### src/rtl/ram_dp_hs.sv
// Simple dual-port RAM with write/read handshakes, a 1- or 2-stage registered read
// pipeline with ReadValid, and a zero-fill sweep after reset or on a clear request.
module ram_dp_hs #(
  parameter int DATA_WIDTH    = 8,
  parameter int ADDR_WIDTH    = 4,
  parameter int READ_LATENCY  = 1,
  parameter int WRITE_FIRST   = 1,
  parameter int INIT_ON_RESET = 1
) (
  input  logic                  clock,
  input  logic                  reset,
  input  logic                  clear,
  input  logic                  write,
  input  logic [ADDR_WIDTH-1:0] WriteAddr,
  input  logic [DATA_WIDTH-1:0] WriteData,
  output logic                  WriteReady,
  input  logic                  read,
  input  logic [ADDR_WIDTH-1:0] ReadAddr,
  output logic                  ReadReady,
  output logic [DATA_WIDTH-1:0] ReadData,
  output logic                  ReadValid,
  output logic                  Busy
);

  localparam int DEPTH = 1 << ADDR_WIDTH;
  localparam logic [ADDR_WIDTH-1:0] LastAddr = '1;

  typedef enum logic {
    INIT = 1'b0,
    RUN  = 1'b1
  } state_e;

  state_e                  state_q, state_d;
  logic [ADDR_WIDTH-1:0]   sweepAddr_q, sweepAddr_d;
  logic                    ready_q, ready_d;
  logic                    sweepWe;
  logic                    writeAcc, readAcc, bypass;
  logic                    memWe;
  logic [ADDR_WIDTH-1:0]   memAddr;
  logic [DATA_WIDTH-1:0]   memData;
  logic [DATA_WIDTH-1:0]   memArray_q [DEPTH];
  logic [DATA_WIDTH-1:0]   rdData1_q;
  logic                    rdValid1_q;

  assign writeAcc = write & ready_q;
  assign readAcc  = read & ready_q;
  assign bypass   = (WRITE_FIRST != 0) && writeAcc && (WriteAddr == ReadAddr);

  assign WriteReady = ready_q;
  assign ReadReady  = ready_q;

  always_ff @(posedge clock or posedge reset) begin
    if (reset) begin
      if (INIT_ON_RESET != 0) begin
        state_q <= INIT;
      end else begin
        state_q <= RUN;
      end
      sweepAddr_q <= '0;
      ready_q     <= 1'b0;
    end else begin
      state_q     <= state_d;
      sweepAddr_q <= sweepAddr_d;
      ready_q     <= ready_d;
    end
  end

  // The sweep ends on a terminal compare, so the address never wraps back into the array.
  always_comb begin
    state_d     = state_q;
    sweepAddr_d = sweepAddr_q;
    case (state_q)
      INIT: begin
        if (clear) begin
          sweepAddr_d = '0;
        end else if (sweepAddr_q == LastAddr) begin
          state_d     = RUN;
          sweepAddr_d = '0;
        end else begin
          sweepAddr_d = sweepAddr_q + ADDR_WIDTH'(1);
        end
      end
      RUN: begin
        if (clear) begin
          state_d     = INIT;
          sweepAddr_d = '0;
        end
      end
      default: begin
        state_d     = INIT;
        sweepAddr_d = '0;
      end
    endcase
  end

  always_comb begin
    sweepWe = (state_q == INIT);
    Busy    = (state_q == INIT);
    ready_d = (state_d == RUN);
  end

  // Handshake writes and sweep writes are mutually exclusive because readies are low in INIT.
  always_comb begin
    memWe   = writeAcc | sweepWe;
    memAddr = sweepWe ? sweepAddr_q : WriteAddr;
    memData = sweepWe ? '0 : WriteData;
  end

  always_ff @(posedge clock) begin
    if (memWe) begin
      memArray_q[memAddr] <= memData;
    end
  end

  always_ff @(posedge clock or posedge reset) begin
    if (reset) begin
      rdData1_q  <= '0;
      rdValid1_q <= 1'b0;
    end else begin
      rdValid1_q <= readAcc;
      if (readAcc) begin
        rdData1_q <= bypass ? WriteData : memArray_q[ReadAddr];
      end
    end
  end

  generate
    if (READ_LATENCY == 2) begin : gLat2
      logic [DATA_WIDTH-1:0] rdData2_q;
      logic                  rdValid2_q;

      always_ff @(posedge clock or posedge reset) begin
        if (reset) begin
          rdData2_q  <= '0;
          rdValid2_q <= 1'b0;
        end else begin
          rdValid2_q <= rdValid1_q;
          if (rdValid1_q) begin
            rdData2_q <= rdData1_q;
          end
        end
      end

      assign ReadData  = rdData2_q;
      assign ReadValid = rdValid2_q;
    end else begin : gLat1
      assign ReadData  = rdData1_q;
      assign ReadValid = rdValid1_q;
    end
  endgenerate

endmodule

### config.mk
export PLATFORM = asap7
export DESIGN_NAME = ram_dp_hs
export DESIGN_NICKNAME = d
export VERILOG_FILES = /design/src/rtl/ram_dp_hs.sv
export SDC_FILE = /design/constraint.sdc
export NUM_CORES = 1
export LEC_CHECK = 0
export ABC_CLOCK_PERIOD_IN_PS = 330
export BUFFER_PORTS_ARGS = -buffer_cell BUFx2_ASAP7_75t_R
export CAP_MARGIN = 20
export CORE_UTILIZATION = 52
export CORNER = TC
export CTS_BUF_LIST = BUFx4_ASAP7_75t_R BUFx8_ASAP7_75t_R
export DETAILED_ROUTE_END_ITERATION = 7
export PLACE_DENSITY_LB_ADDON = 0.2
export SYNTH_ARGS = -nofsm -noshare
export SYNTH_HDL_FRONTEND = slang
export SYNTH_SLANG_ARGS = --single-unit
export TNS_END_PERCENT = 1
### constraint.sdc
# times in ps, capacitances in fF
create_clock -name clock -period 330 [get_ports clock]
set_input_delay 33 -clock clock [delete_from_list [all_inputs] [get_ports clock]]
set_output_delay 33 -clock clock [all_outputs]
set_load 1 [all_outputs]
==> impl_metrics.tcl, run 1 <==
set metrics [dict create \
    critical_path_class "reg2reg" \
    async_flop_share_pct 9.86 \
    ys_ff_latch 142 \
    instances_no_fill 948 \
    worstSetupStartpoint "ReadReady" \
    clk_path_buf_depth 2 \
    rsz0062_at_grt "true" \
    relSlewSlack_pct 58.3 \
    yosysWarningCount 1 \
    switchingPower_w 0.000373 \
    hold_path_class "in2reg" \
    tightest_slew_ps 133 \
    num_rows 51 \
    power_frac_seq_pct 49.9 \
    pwr-share-comb_pct 18.8 \
    startpoint_type "flop" \
    finalPower_w 0.00132 \
    viasPerCell 7.15 \
    critPathMostFrequentCell "NOR2x1" \
    cts_tree "built" \
    min_period_over_period_pct 97.4 \
    wl_per_cell_um 2.09 \
    hold_viol 0 \
    skew_ps 5.32 \
    end_kind "flop" \
    p_leak_nw 99.9 \
    htree_levels 4 \
    clock-sinks 142 \
    pwr-share-clk_pct 31.2 \
    drt-initial-drc-count 182 \
    status "finished, final reports clean" \
    worstPathArrival_ps 387 \
    yosys.area_share.simple_pct 24.1 \
    synth_area_um2 102 \
    dp.cells 892 \
    timing.fmax_mhz 3110 \
    place_congestion 0.574 \
    synthAdderAreaFrac_pct 0 \
    hold_ws_ps 9.45 \
    tns_ps 0 \
    power_density_nw_per_um2 11900 \
    maxSlewViolCount 0 \
    synth_xor_area_share_pct 0.972 \
    num-nets-final 854 \
    r2r-start "ReadReady" \
    cts_root_buf "BUFx4" \
    vias 6781 \
    core-area_um2 192 \
    setup_viol 0 \
    grt_pass1_vias 6294 \
    critPathMaxFanout 16 \
    start_util_pct 53.2 \
    die_w_um 16.0 \
    avgSynthCellArea_um2 0.131 \
    cp.required_ps 395 \
    ioPinCount 33 \
    ir_worst_vdd_mv 4.16 \
    grt_start_max_net_pins 38 \
    synth_comb_area_leader "compound AO/OA/AOI/OAI gates" \
    crit_chain "BUFx6f, NOR2x1, AO32x1, AND2x4, NOR2x1, AO21x1" \
    drc 0 \
    fin_crit_ps 321 \
    portBuffers 32 \
    cts_made_buffers 17 \
    area_growth_pct 8.74 \
    synth_compound_area_share_pct 25.5 \
    hpwl_um 1380 \
    drt-m2-wl_um 817 \
    intPower_w 0.000947 \
    cpPeakStageDelay_ps 92 \
    yosysTopAreaCell "DFFHQNx1" \
    synthTopCellsByArea "DFFHQNx1 (37%), AO21x1 (9.4%), NAND2x1 (8.1%)" \
    die_area_um2 256 \
    yosysSeqAreaShare_pct 41.8 \
    wl_m3_um 990 \
    grt_pass1_wl_um 3180 \
    sw_frac_of_total_pct 28.3 \
    clkTransAtPathRegs_ps 18 \
    dr_wl_m4_um 140 \
    dr.pass1.iters 4 \
    die_h_um 16.0 \
    final_antenna_net_count 0 \
    yosys.cell_types.count 37 \
    fill_cells 968 \
    clk_latency_ps 79 \
    drive_gt1_share_pct 33.3 \
    synth_cells 779 \
    max_cap_violations 0 \
    grt-ovfl-total 0 \
    synthFlopType "DFFHQNx1" \
    slowest_stage "DFFASRHQNx1" \
    synth.top_cell.area_share_pct 36.6 \
    wirelength_um 1990 \
    antennaDiodeCount 0 \
    grtUsageTotal_pct 9.56 \
    worstHoldStart "clear" \
]
[repair_timing]
item                       4_1_cts  5_1_grt
setup endpoints to repair        0       18
resized for setup                0        3
hold endpoints to repair        28        0
hold buffers                    22        0
setup buffers                    0        2
[placed cells by master, fill, tap and decap left out, types with 3 or more instances in the layout]
master and count:
AND2x2 62, AND2x4 8, AND3x1 24, AO21x1 110, AO21x2 3, AO22x1 16
AO32x1 12, AO32x2 3, AOI221x1 8, BUFx2 54, BUFx3 12, BUFx6f 3
BUFx8 16, DFFASRHQNx1 14, DFFHQNx1 128, INVx1 63, INVx2 4, INVx3 4
INVx6 6, NAND2x1 92, NAND2x2 8, NOR2x1 59, OA211x2 16, OA21x2 68
OAI21x1 8, OR2x2 3, OR4x1 9, TIEHIx1 14, XNOR2x2 3
[path summary, 6_finish.rpt]
| kind | slack (ps) | depth (start not counted) | to |
|---|---|---|---|
| worst max-delay path | 9 | 6 | memArray_q[2][2] |
| worst min-delay path | 9 | 5 | ReadReady |
| worst max register to register | 9 | 6 | memArray_q[2][2] |
| worst min register to register | 65 | 2 | memArray_q[15][3] |
| max in group asynchronous | 287 | 4 | sweepAddr_q[1] |
| min in group asynchronous | 13 | 4 | ReadData[1] |
[synthesized netlist by cell type (3+ instances only)]
| cell | n |
|---|---|
| DFFHQNx1 | 128 |
| AO21x1 | 110 |
| NAND2x1 | 94 |
| OA21x2 | 68 |
| INVx1 | 63 |
| AND2x2 | 62 |
| NOR2x1 | 59 |
| AND3x1 | 24 |
| BUFx2 | 21 |
| AO22x1 | 16 |
| OA211x2 | 16 |
| BUFx3 | 14 |
| DFFASRHQNx1 | 14 |
| AO32x1 | 13 |
| OR4x1 | 9 |
| AND2x4 | 8 |
| AOI221x1 | 8 |
| OAI21x1 | 8 |
| NAND2x2 | 6 |
| BUFx4f | 5 |
| BUFx6f | 4 |
| AO21x2 | 3 |
| BUFx12f | 3 |
| OR2x2 | 3 |
| XNOR2x2 | 3 |
[per-layer routing]
layer  GRT usage (%)  up-vias  part of all wire (%)
M1                 -     2701                     -
M5              1.93        0                   1.8
M3              19.4      292                    50
M2              22.4     3753                    41
M6                 0        0                     0
M7                 0        -                     0
M4              2.65       35                   7.1
[registers in the layout, summed over array words and instances, names as in the netlist]
signal	count
memArray_q	128
ReadData	8
sweepAddr_q	4
ReadReady	1
ReadValid	1
[final cells by class]
| type | instances | area, um^2 | share of cell area, % |
|---|---|---|---|
| Multi-Input combinational cell | 523 | 51.7 | 46.7 |
| Tap cell | 102 | 2.97 | 2.68 |
| Clock inverter | 15 | 1.62 | 1.46 |
| Sequential cell | 142 | 42.6 | 38.4 |
| Inverter | 66 | 2.99 | 2.70 |
| Timing Repair Buffer | 69 | 5.42 | 4.89 |
| Tie cell | 14 | 0.612 | 0.552 |
| Clock buffer | 17 | 2.90 | 2.62 |
[power by group through the flow]
stage | sequential, W | clock, W | combinational, W
6_report | 0.000659 | 0.000412 | 0.000249
5_1_grt | 0.000662 | 0.000431 | 0.000261
4_1_cts | 0.000660 | 0.000415 | 0.000248
3_5_place_dp | 0.000677 | 0 | 0.000242
3_3_place_gp | 0.000676 | 0 | 0.000240
2_1_floorplan | 0.000672 | 0 | 0.000217
[kinds of logic (layout without fill, tap and decap cells)]
group | after synthesis | after routing
AND/OR/NAND/NOR | 268 | 268
AO/OA/AOI/OAI | 249 | 249
flip-flops | 142 | 142
buffers and inverters | 113 | 167
XOR/XNOR | 6 | 6
other | 1 | 14
[stage by stage]
stage          worst slack, ps  util, %  instance area (um^2)
3_3_place_gp              10.0     54.4                   104
3_5_place_dp              6.76     54.4                   104
6_report                  8.59     57.8                   111
4_1_cts                   7.56     57.6                   111
2_1_floorplan             49.8        -                   103
5_1_grt                 -0.404     57.8                   111
[critical path, delay by kind of cell (launching register included)]
kind                   cells  cell delay [ps]
and+or+nand+nor            3               82
DFF                        1               92
AOI/OAI and AO/OA          2               85
buffers and inverters      1               38
Note: power is estimated with default switching activity, not from simulation.
==> inputs of run 2 (changes only) <==
--- a/config.mk
+++ b/config.mk
@@ -11,8 +11,10 @@
 export CORE_UTILIZATION = 52
 export CORNER = TC
 export CTS_BUF_LIST = BUFx4_ASAP7_75t_R BUFx8_ASAP7_75t_R
+export CTS_CLUSTER_SIZE = 30
 export DETAILED_ROUTE_END_ITERATION = 7
 export PLACE_DENSITY_LB_ADDON = 0.2
+export SETUP_SLACK_MARGIN = 15.0
 export SYNTH_ARGS = -nofsm -noshare
 export SYNTH_HDL_FRONTEND = slang
 export SYNTH_SLANG_ARGS = --single-unit
==> run 2 against run 1 <==
- combinational power about the same
- worst setup slack improved by 5.9 ps
- global-route usage about the same
- sequential share of layout area decreased by 0.076 points
- clock skew hardly changed
- non-clock buffer count is 2 higher
- worst hold slack gained 0.44 ps
- critical endpoint is now memArray_q[7][5]
- largest cell class unchanged
==> impl_metrics.tcl, run 2 (synthesis gave the netlist of run 1 again) <==
set metrics [dict create \
    final_antenna_net_count 0 \
    num_rows 51 \
    timing.fmax_mhz 3170 \
    clk_latency_ps 79 \
    worstPathArrival_ps 381 \
    start_util_pct 53.2 \
    p_leak_nw 101 \
    relSlewSlack_pct 57.9 \
    htree_levels 4 \
    r2r_end "memArray_q[7][5]" \
    wl_per_cell_um 2.09 \
    slowest_stage "DFFASRHQNx1" \
    min_period_over_period_pct 95.6 \
    tightest_slew_ps 135 \
    reg2reg_slack_ps 15 \
    setup_viol 0 \
    vias 6787 \
    mostFrequentLayoutCells "DFFHQNx1 (128), AO21x1 (110), NAND2x1 (94)" \
    ir_worst_vdd_mv 4.14 \
    critPathMaxFanout 17 \
    place_congestion 0.574 \
    clock-sinks 142 \
    hold_path_class "in2reg" \
    hpwl_um 1380 \
    grtUsageTotal_pct 9.58 \
    instances_no_fill 950 \
    final_common_cell "DFFHQNx1" \
    grt_pass1_vias 6301 \
    cp.required_ps 395 \
    critical_path_class "reg2reg" \
    cts_root_buf "BUFx4" \
    crit_family "compound AO/OA/AOI/OAI gates" \
    viasPerCell 7.14 \
    crit_chain "INVx6, AND2x4, AO32x2, NAND2x2, OA21x2" \
    grt-ovfl-total 0 \
    drt-initial-drc-count 165 \
    skew_ps 5.34 \
    antennaDiodeCount 0 \
    finish.instance_area_um2 111 \
    worstSetupStartpoint "ReadReady" \
    die_area_um2 256 \
    drc 0 \
    die_w_um 16.0 \
    regMostFlops "memArray_q" \
    hold_viol 0 \
    path_depth 5 \
    clkTransAtPathRegs_ps 18 \
    num-nets-final 856 \
    dr.pass1.iters 4 \
    cpPeakStageDelay_ps 92 \
    fill_cells 974 \
    startpoint_type "flop" \
    cts_tree "built" \
    largest_reg_flops 128 \
    area_growth_pct 8.95 \
    grt_pass1_wl_um 3190 \
    dp.cells 892 \
    fin_crit_ps 315 \
    end_kind "flop" \
    wirelength_um 1990 \
    power_density_nw_per_um2 11900 \
    portBuffers 32 \
    tns_ps 0 \
    reg2regPathDepth 5 \
    grt_start_max_net_pins 38 \
    r2r-start "ReadReady" \
    cts_made_buffers 17 \
    cp-endpoint "memArray_q[7][5]" \
    critPathBufInv 1 \
    maxSlewViolCount 0 \
    clk_path_buf_depth 2 \
    ioPinCount 33 \
    rsz0062_at_grt "true" \
    core-area_um2 192 \
    die_h_um 16.0 \
    status "finished, final reports clean" \
    max_cap_violations 0 \
    drive_gt1_share_pct 33.6 \
    post_dp_cell_area_um2 104 \
]
[run 2: how the worst min path moves through the flow]
stage / from / end / slack [ps] / depth (start not counted)
floorplan: clear / ReadReady / 28 / 1
global placement: clear / ReadReady / 47 / 2
finish: clear / ReadReady / 10 / 5
CTS: clear / ReadReady / 8 / 5
detailed placement: clear / ReadReady / 46 / 2
global route: clear / ReadReady / 6 / 5
[run 2: per-layer routing]
metal  track usage [%]  vias to the layer above  routed length (um)
M7                   0                        -                   0
M3                19.5                      335                 986
M6                   0                        0                   0
M5                1.93                        0                  35
M1                   -                     2705                   -
M2                22.5                     3709                 806
M4                2.65                       38                 158
[run 2: final cells by class]
| class | count | area (um^2) | area share [%] |
|---|---|---|---|
| Multi-Input combinational cell | 523 | 51.7 | 46.5 |
| Sequential cell | 142 | 42.6 | 38.4 |
| Timing Repair Buffer | 71 | 5.72 | 5.14 |
| Inverter | 66 | 2.99 | 2.69 |
| Tap cell | 102 | 2.97 | 2.68 |
| Clock buffer | 17 | 2.90 | 2.61 |
| Clock inverter | 15 | 1.62 | 1.46 |
| Tie cell | 14 | 0.612 | 0.551 |
[run 2: stage by stage]
stage | utilization, % | setup WS [ps] | hold slack, ps | total power [W]
2_1_floorplan | - | 49.8 | 27.6 | 0.000889
3_3_place_gp | 54.4 | 10.0 | 46.7 | 0.000916
3_5_place_dp | 54.4 | 6.76 | 46.4 | 0.000919
4_1_cts | 57.7 | 9.00 | 7.58 | 0.00132
5_1_grt | 57.9 | 5.62 | 5.78 | 0.00135
6_report | 57.9 | 14.5 | 9.89 | 0.00132
[run 2: timing repair]
item,4_1_cts,5_1_grt
pin swaps,1,10
hold buffers,22,0
setup buffers,2,2
setup endpoints to repair,18,105
gates resized for setup,0,4
hold endpoints to repair,28,0
cloned,0,0
[run 2: power by group]
group          internal (W)  switching [W]  leakage (nW)
Combinational      0.000142       0.000107          64.4
Clock              0.000193       0.000218          5.62
Sequential         0.000612      0.0000472          30.7
[run 2: tightest hold or removal path, cell delays in order]
cell and delay (ps):
BUFx2 13, BUFx2 16, BUFx2 17, AOI21x1 8
BUFx2 17
==> inputs of run 3 (changes only) <==
--- a/config.mk
+++ b/config.mk
@@ -5,9 +5,10 @@
 export SDC_FILE = /design/constraint.sdc
 export NUM_CORES = 1
 export LEC_CHECK = 0
-export ABC_CLOCK_PERIOD_IN_PS = 330
+export ABC_CLOCK_PERIOD_IN_PS = 265
 export BUFFER_PORTS_ARGS = -buffer_cell BUFx2_ASAP7_75t_R
 export CAP_MARGIN = 20
+export CORE_ASPECT_RATIO = 1.1
 export CORE_UTILIZATION = 52
 export CORNER = TC
 export CTS_BUF_LIST = BUFx4_ASAP7_75t_R BUFx8_ASAP7_75t_R
==> constraint.sdc (replaced) <==
# times in ps, capacitances in fF
create_clock -name clock -period 265 [get_ports clock]
set_input_delay 26.5 -clock clock [delete_from_list [all_inputs] [get_ports clock]]
set_output_delay 26.5 -clock clock [all_outputs]
set_load 1 [all_outputs]
==> run 3 against run 2 <==
- the run now ends with setup timing unresolved
- total power increased by 26%
- critical path depth increased by 2
- highest routed layer unchanged
- critical endpoint is now ReadData[1]
- first-iteration DRC count decreased by 21%
- non-clock buffer count increased by 38
- critical path type unchanged
==> impl_metrics.tcl, run 3 (synthesis gave the netlist of run 1 again) <==
set metrics [dict create \
    drt-initial-drc-count 130 \
    grt-ovfl-total 0 \
    path_depth 7 \
    antennaDiodeCount 0 \
    clk_path_buf_depth 2 \
    num_rows 54 \
    wirelength_um 2090 \
    critPathBufInv 2 \
    clock-sinks 142 \
    clkTransAtPathRegs_ps 18 \
    p_leak_nw 111 \
    dp.cells 937 \
    mostFrequentLayoutCells "DFFHQNx1 (128), AO21x1 (110), NAND2x1 (93)" \
    crit_family "compound AO/OA/AOI/OAI gates" \
    ioPinCount 33 \
    failed_checks "setup timing" \
    grt_pass1_vias 6557 \
    tns_ps -102 \
    grtUsageTotal_pct 10.2 \
    final_antenna_net_count 0 \
    post-route-worst-setup-slack_ps -8.20 \
    hold_path_class "in2reg" \
    portBuffers 32 \
    maxSlewViolCount 0 \
    hold_ws_ps 4.99 \
    largest_reg_flops 128 \
    grt_pass1_wl_um 3320 \
    clk_latency_ps 79 \
    rsz0062_at_grt "true" \
    grt_start_max_net_pins 22 \
    start_util_pct 52.6 \
    htree_levels 4 \
    reg2reg_slack_ps -8 \
    timing.fmax_mhz 3660 \
    reg2regPathDepth 7 \
    drive_gt1_share_pct 37.2 \
    cts_made_buffers 17 \
    worstPathArrival_ps 330 \
    vias 6958 \
    drc 0 \
    cts_root_buf "BUFx4" \
    die_w_um 15.4 \
    r2r_end "ReadData[1]" \
    multiInputGateArea_um2 52.3 \
    max_cap_violations 0 \
    hold_viol 0 \
    holdPathEnd "ReadReady" \
    end_kind "flop" \
    r2r-start "ReadReady" \
    power_density_nw_per_um2 14300 \
    hpwl_um 1490 \
    fill_cells 1003 \
    place_congestion 0.586 \
    area_growth_pct 13.8 \
    critPathMaxFanout 8 \
    cts_tree "built" \
    critical_path_class "reg2reg" \
    critPathMostFrequentCell "BUFx6f" \
    holdPathStages 5 \
    relSlewSlack_pct 62.8 \
    status "complete, but fails checks" \
    final_common_cell "DFFHQNx1" \
    cpPeakStageDelay_ps 61 \
    startpoint_type "flop" \
    tightest_slew_ps 119 \
    skew_ps 5.38 \
    core-area_um2 194 \
    dr.pass1.iters 4 \
    instances_no_fill 993 \
    ff_latch_area_um2 42.6 \
    viasPerCell 7.01 \
    num-nets-final 894 \
    cp.required_ps 322 \
    worstHoldStart "clear" \
    die_area_um2 256 \
    crit_chain "BUFx6f, BUFx6f, AND2x4, AO21x2, XNOR2x1, OA31x2, AOI221x1" \
    die_h_um 16.7 \
    fin_crit_ps 273 \
    ir_worst_vdd_mv 4.31 \
    min_period_over_period_pct 103 \
    slowest_stage "DFFASRHQNx1" \
    setup_viol 27 \
    wl_per_cell_um 2.10 \
    regMostFlops "memArray_q" \
    finalPower_w 0.00166 \
]
[run 3: final cells by class]
type	count	share of cell area, %
multi-input combinational	523	45.1
sequential	142	36.7
timing repair buffer	109	8.71
clock buffer	21	2.98
tap	108	2.71
inverter	66	2.58
clock inverter	10	0.691
tie	14	0.528
[run 3: repair_timing]
action / 4_1_cts / 5_1_grt
gates resized for setup: 18 / 5
hold buffers: 23 / 0
endpoints found under the hold margin: 28 / 0
endpoints found under the setup margin: 138 / 139
setup buffers: 2 / 0
pin swaps: 19 / 9
[run 3: where the power goes]
part	switching [W]	total [W]	internal, W
registers	0.0000615	0.000828	0.000767
clock network	0.000242	0.000506	0.000264
logic	0.000138	0.000328	0.000191
[run 3: worst register-to-register path: cells and delay by family (launching register included)]
family	cells	stage delay, ps
xor+xnor	1	29
simple gates	1	19
flops	1	61
buf+inv	2	50
compound gates	3	91
[run 3: through the flow]
| step | cell area [um^2] | utilization [%] | setup slack (ps) |
|---|---|---|---|
| floorplan | 103 | - | -13.9 |
| global placement | 109 | 56.3 | -5.95 |
| detailed placement | 109 | 56.3 | -7.50 |
| CTS | 116 | 59.8 | -9.32 |
| global route | 116 | 59.9 | -15.5 |
| finish | 116 | 59.9 | -8.20 |
[run 3: routing by layer]
layer  wire (um)  part of all wire [%]  GRT usage (%)  vias to the layer above
M1             -                     -              -                     2778
M2           832                    40           24.3                     3826
M3          1050                    50           20.8                      321
M4           168                   8.0           2.44                       33
M5            34                   1.6           2.18                        0
M6             0                     0              0                        0
M7             0                     0              0                        -
[run 3: worst max path at each step]
stage,from,end
after floorplan,ReadReady,memArray_q[7][5]
after global placement,ReadReady,ReadData[0]
after detailed placement,ReadReady,ReadData[6]
after CTS,ReadReady,ReadData[1]
after global routing,ReadReady,ReadData[6]
final,ReadReady,ReadData[1]
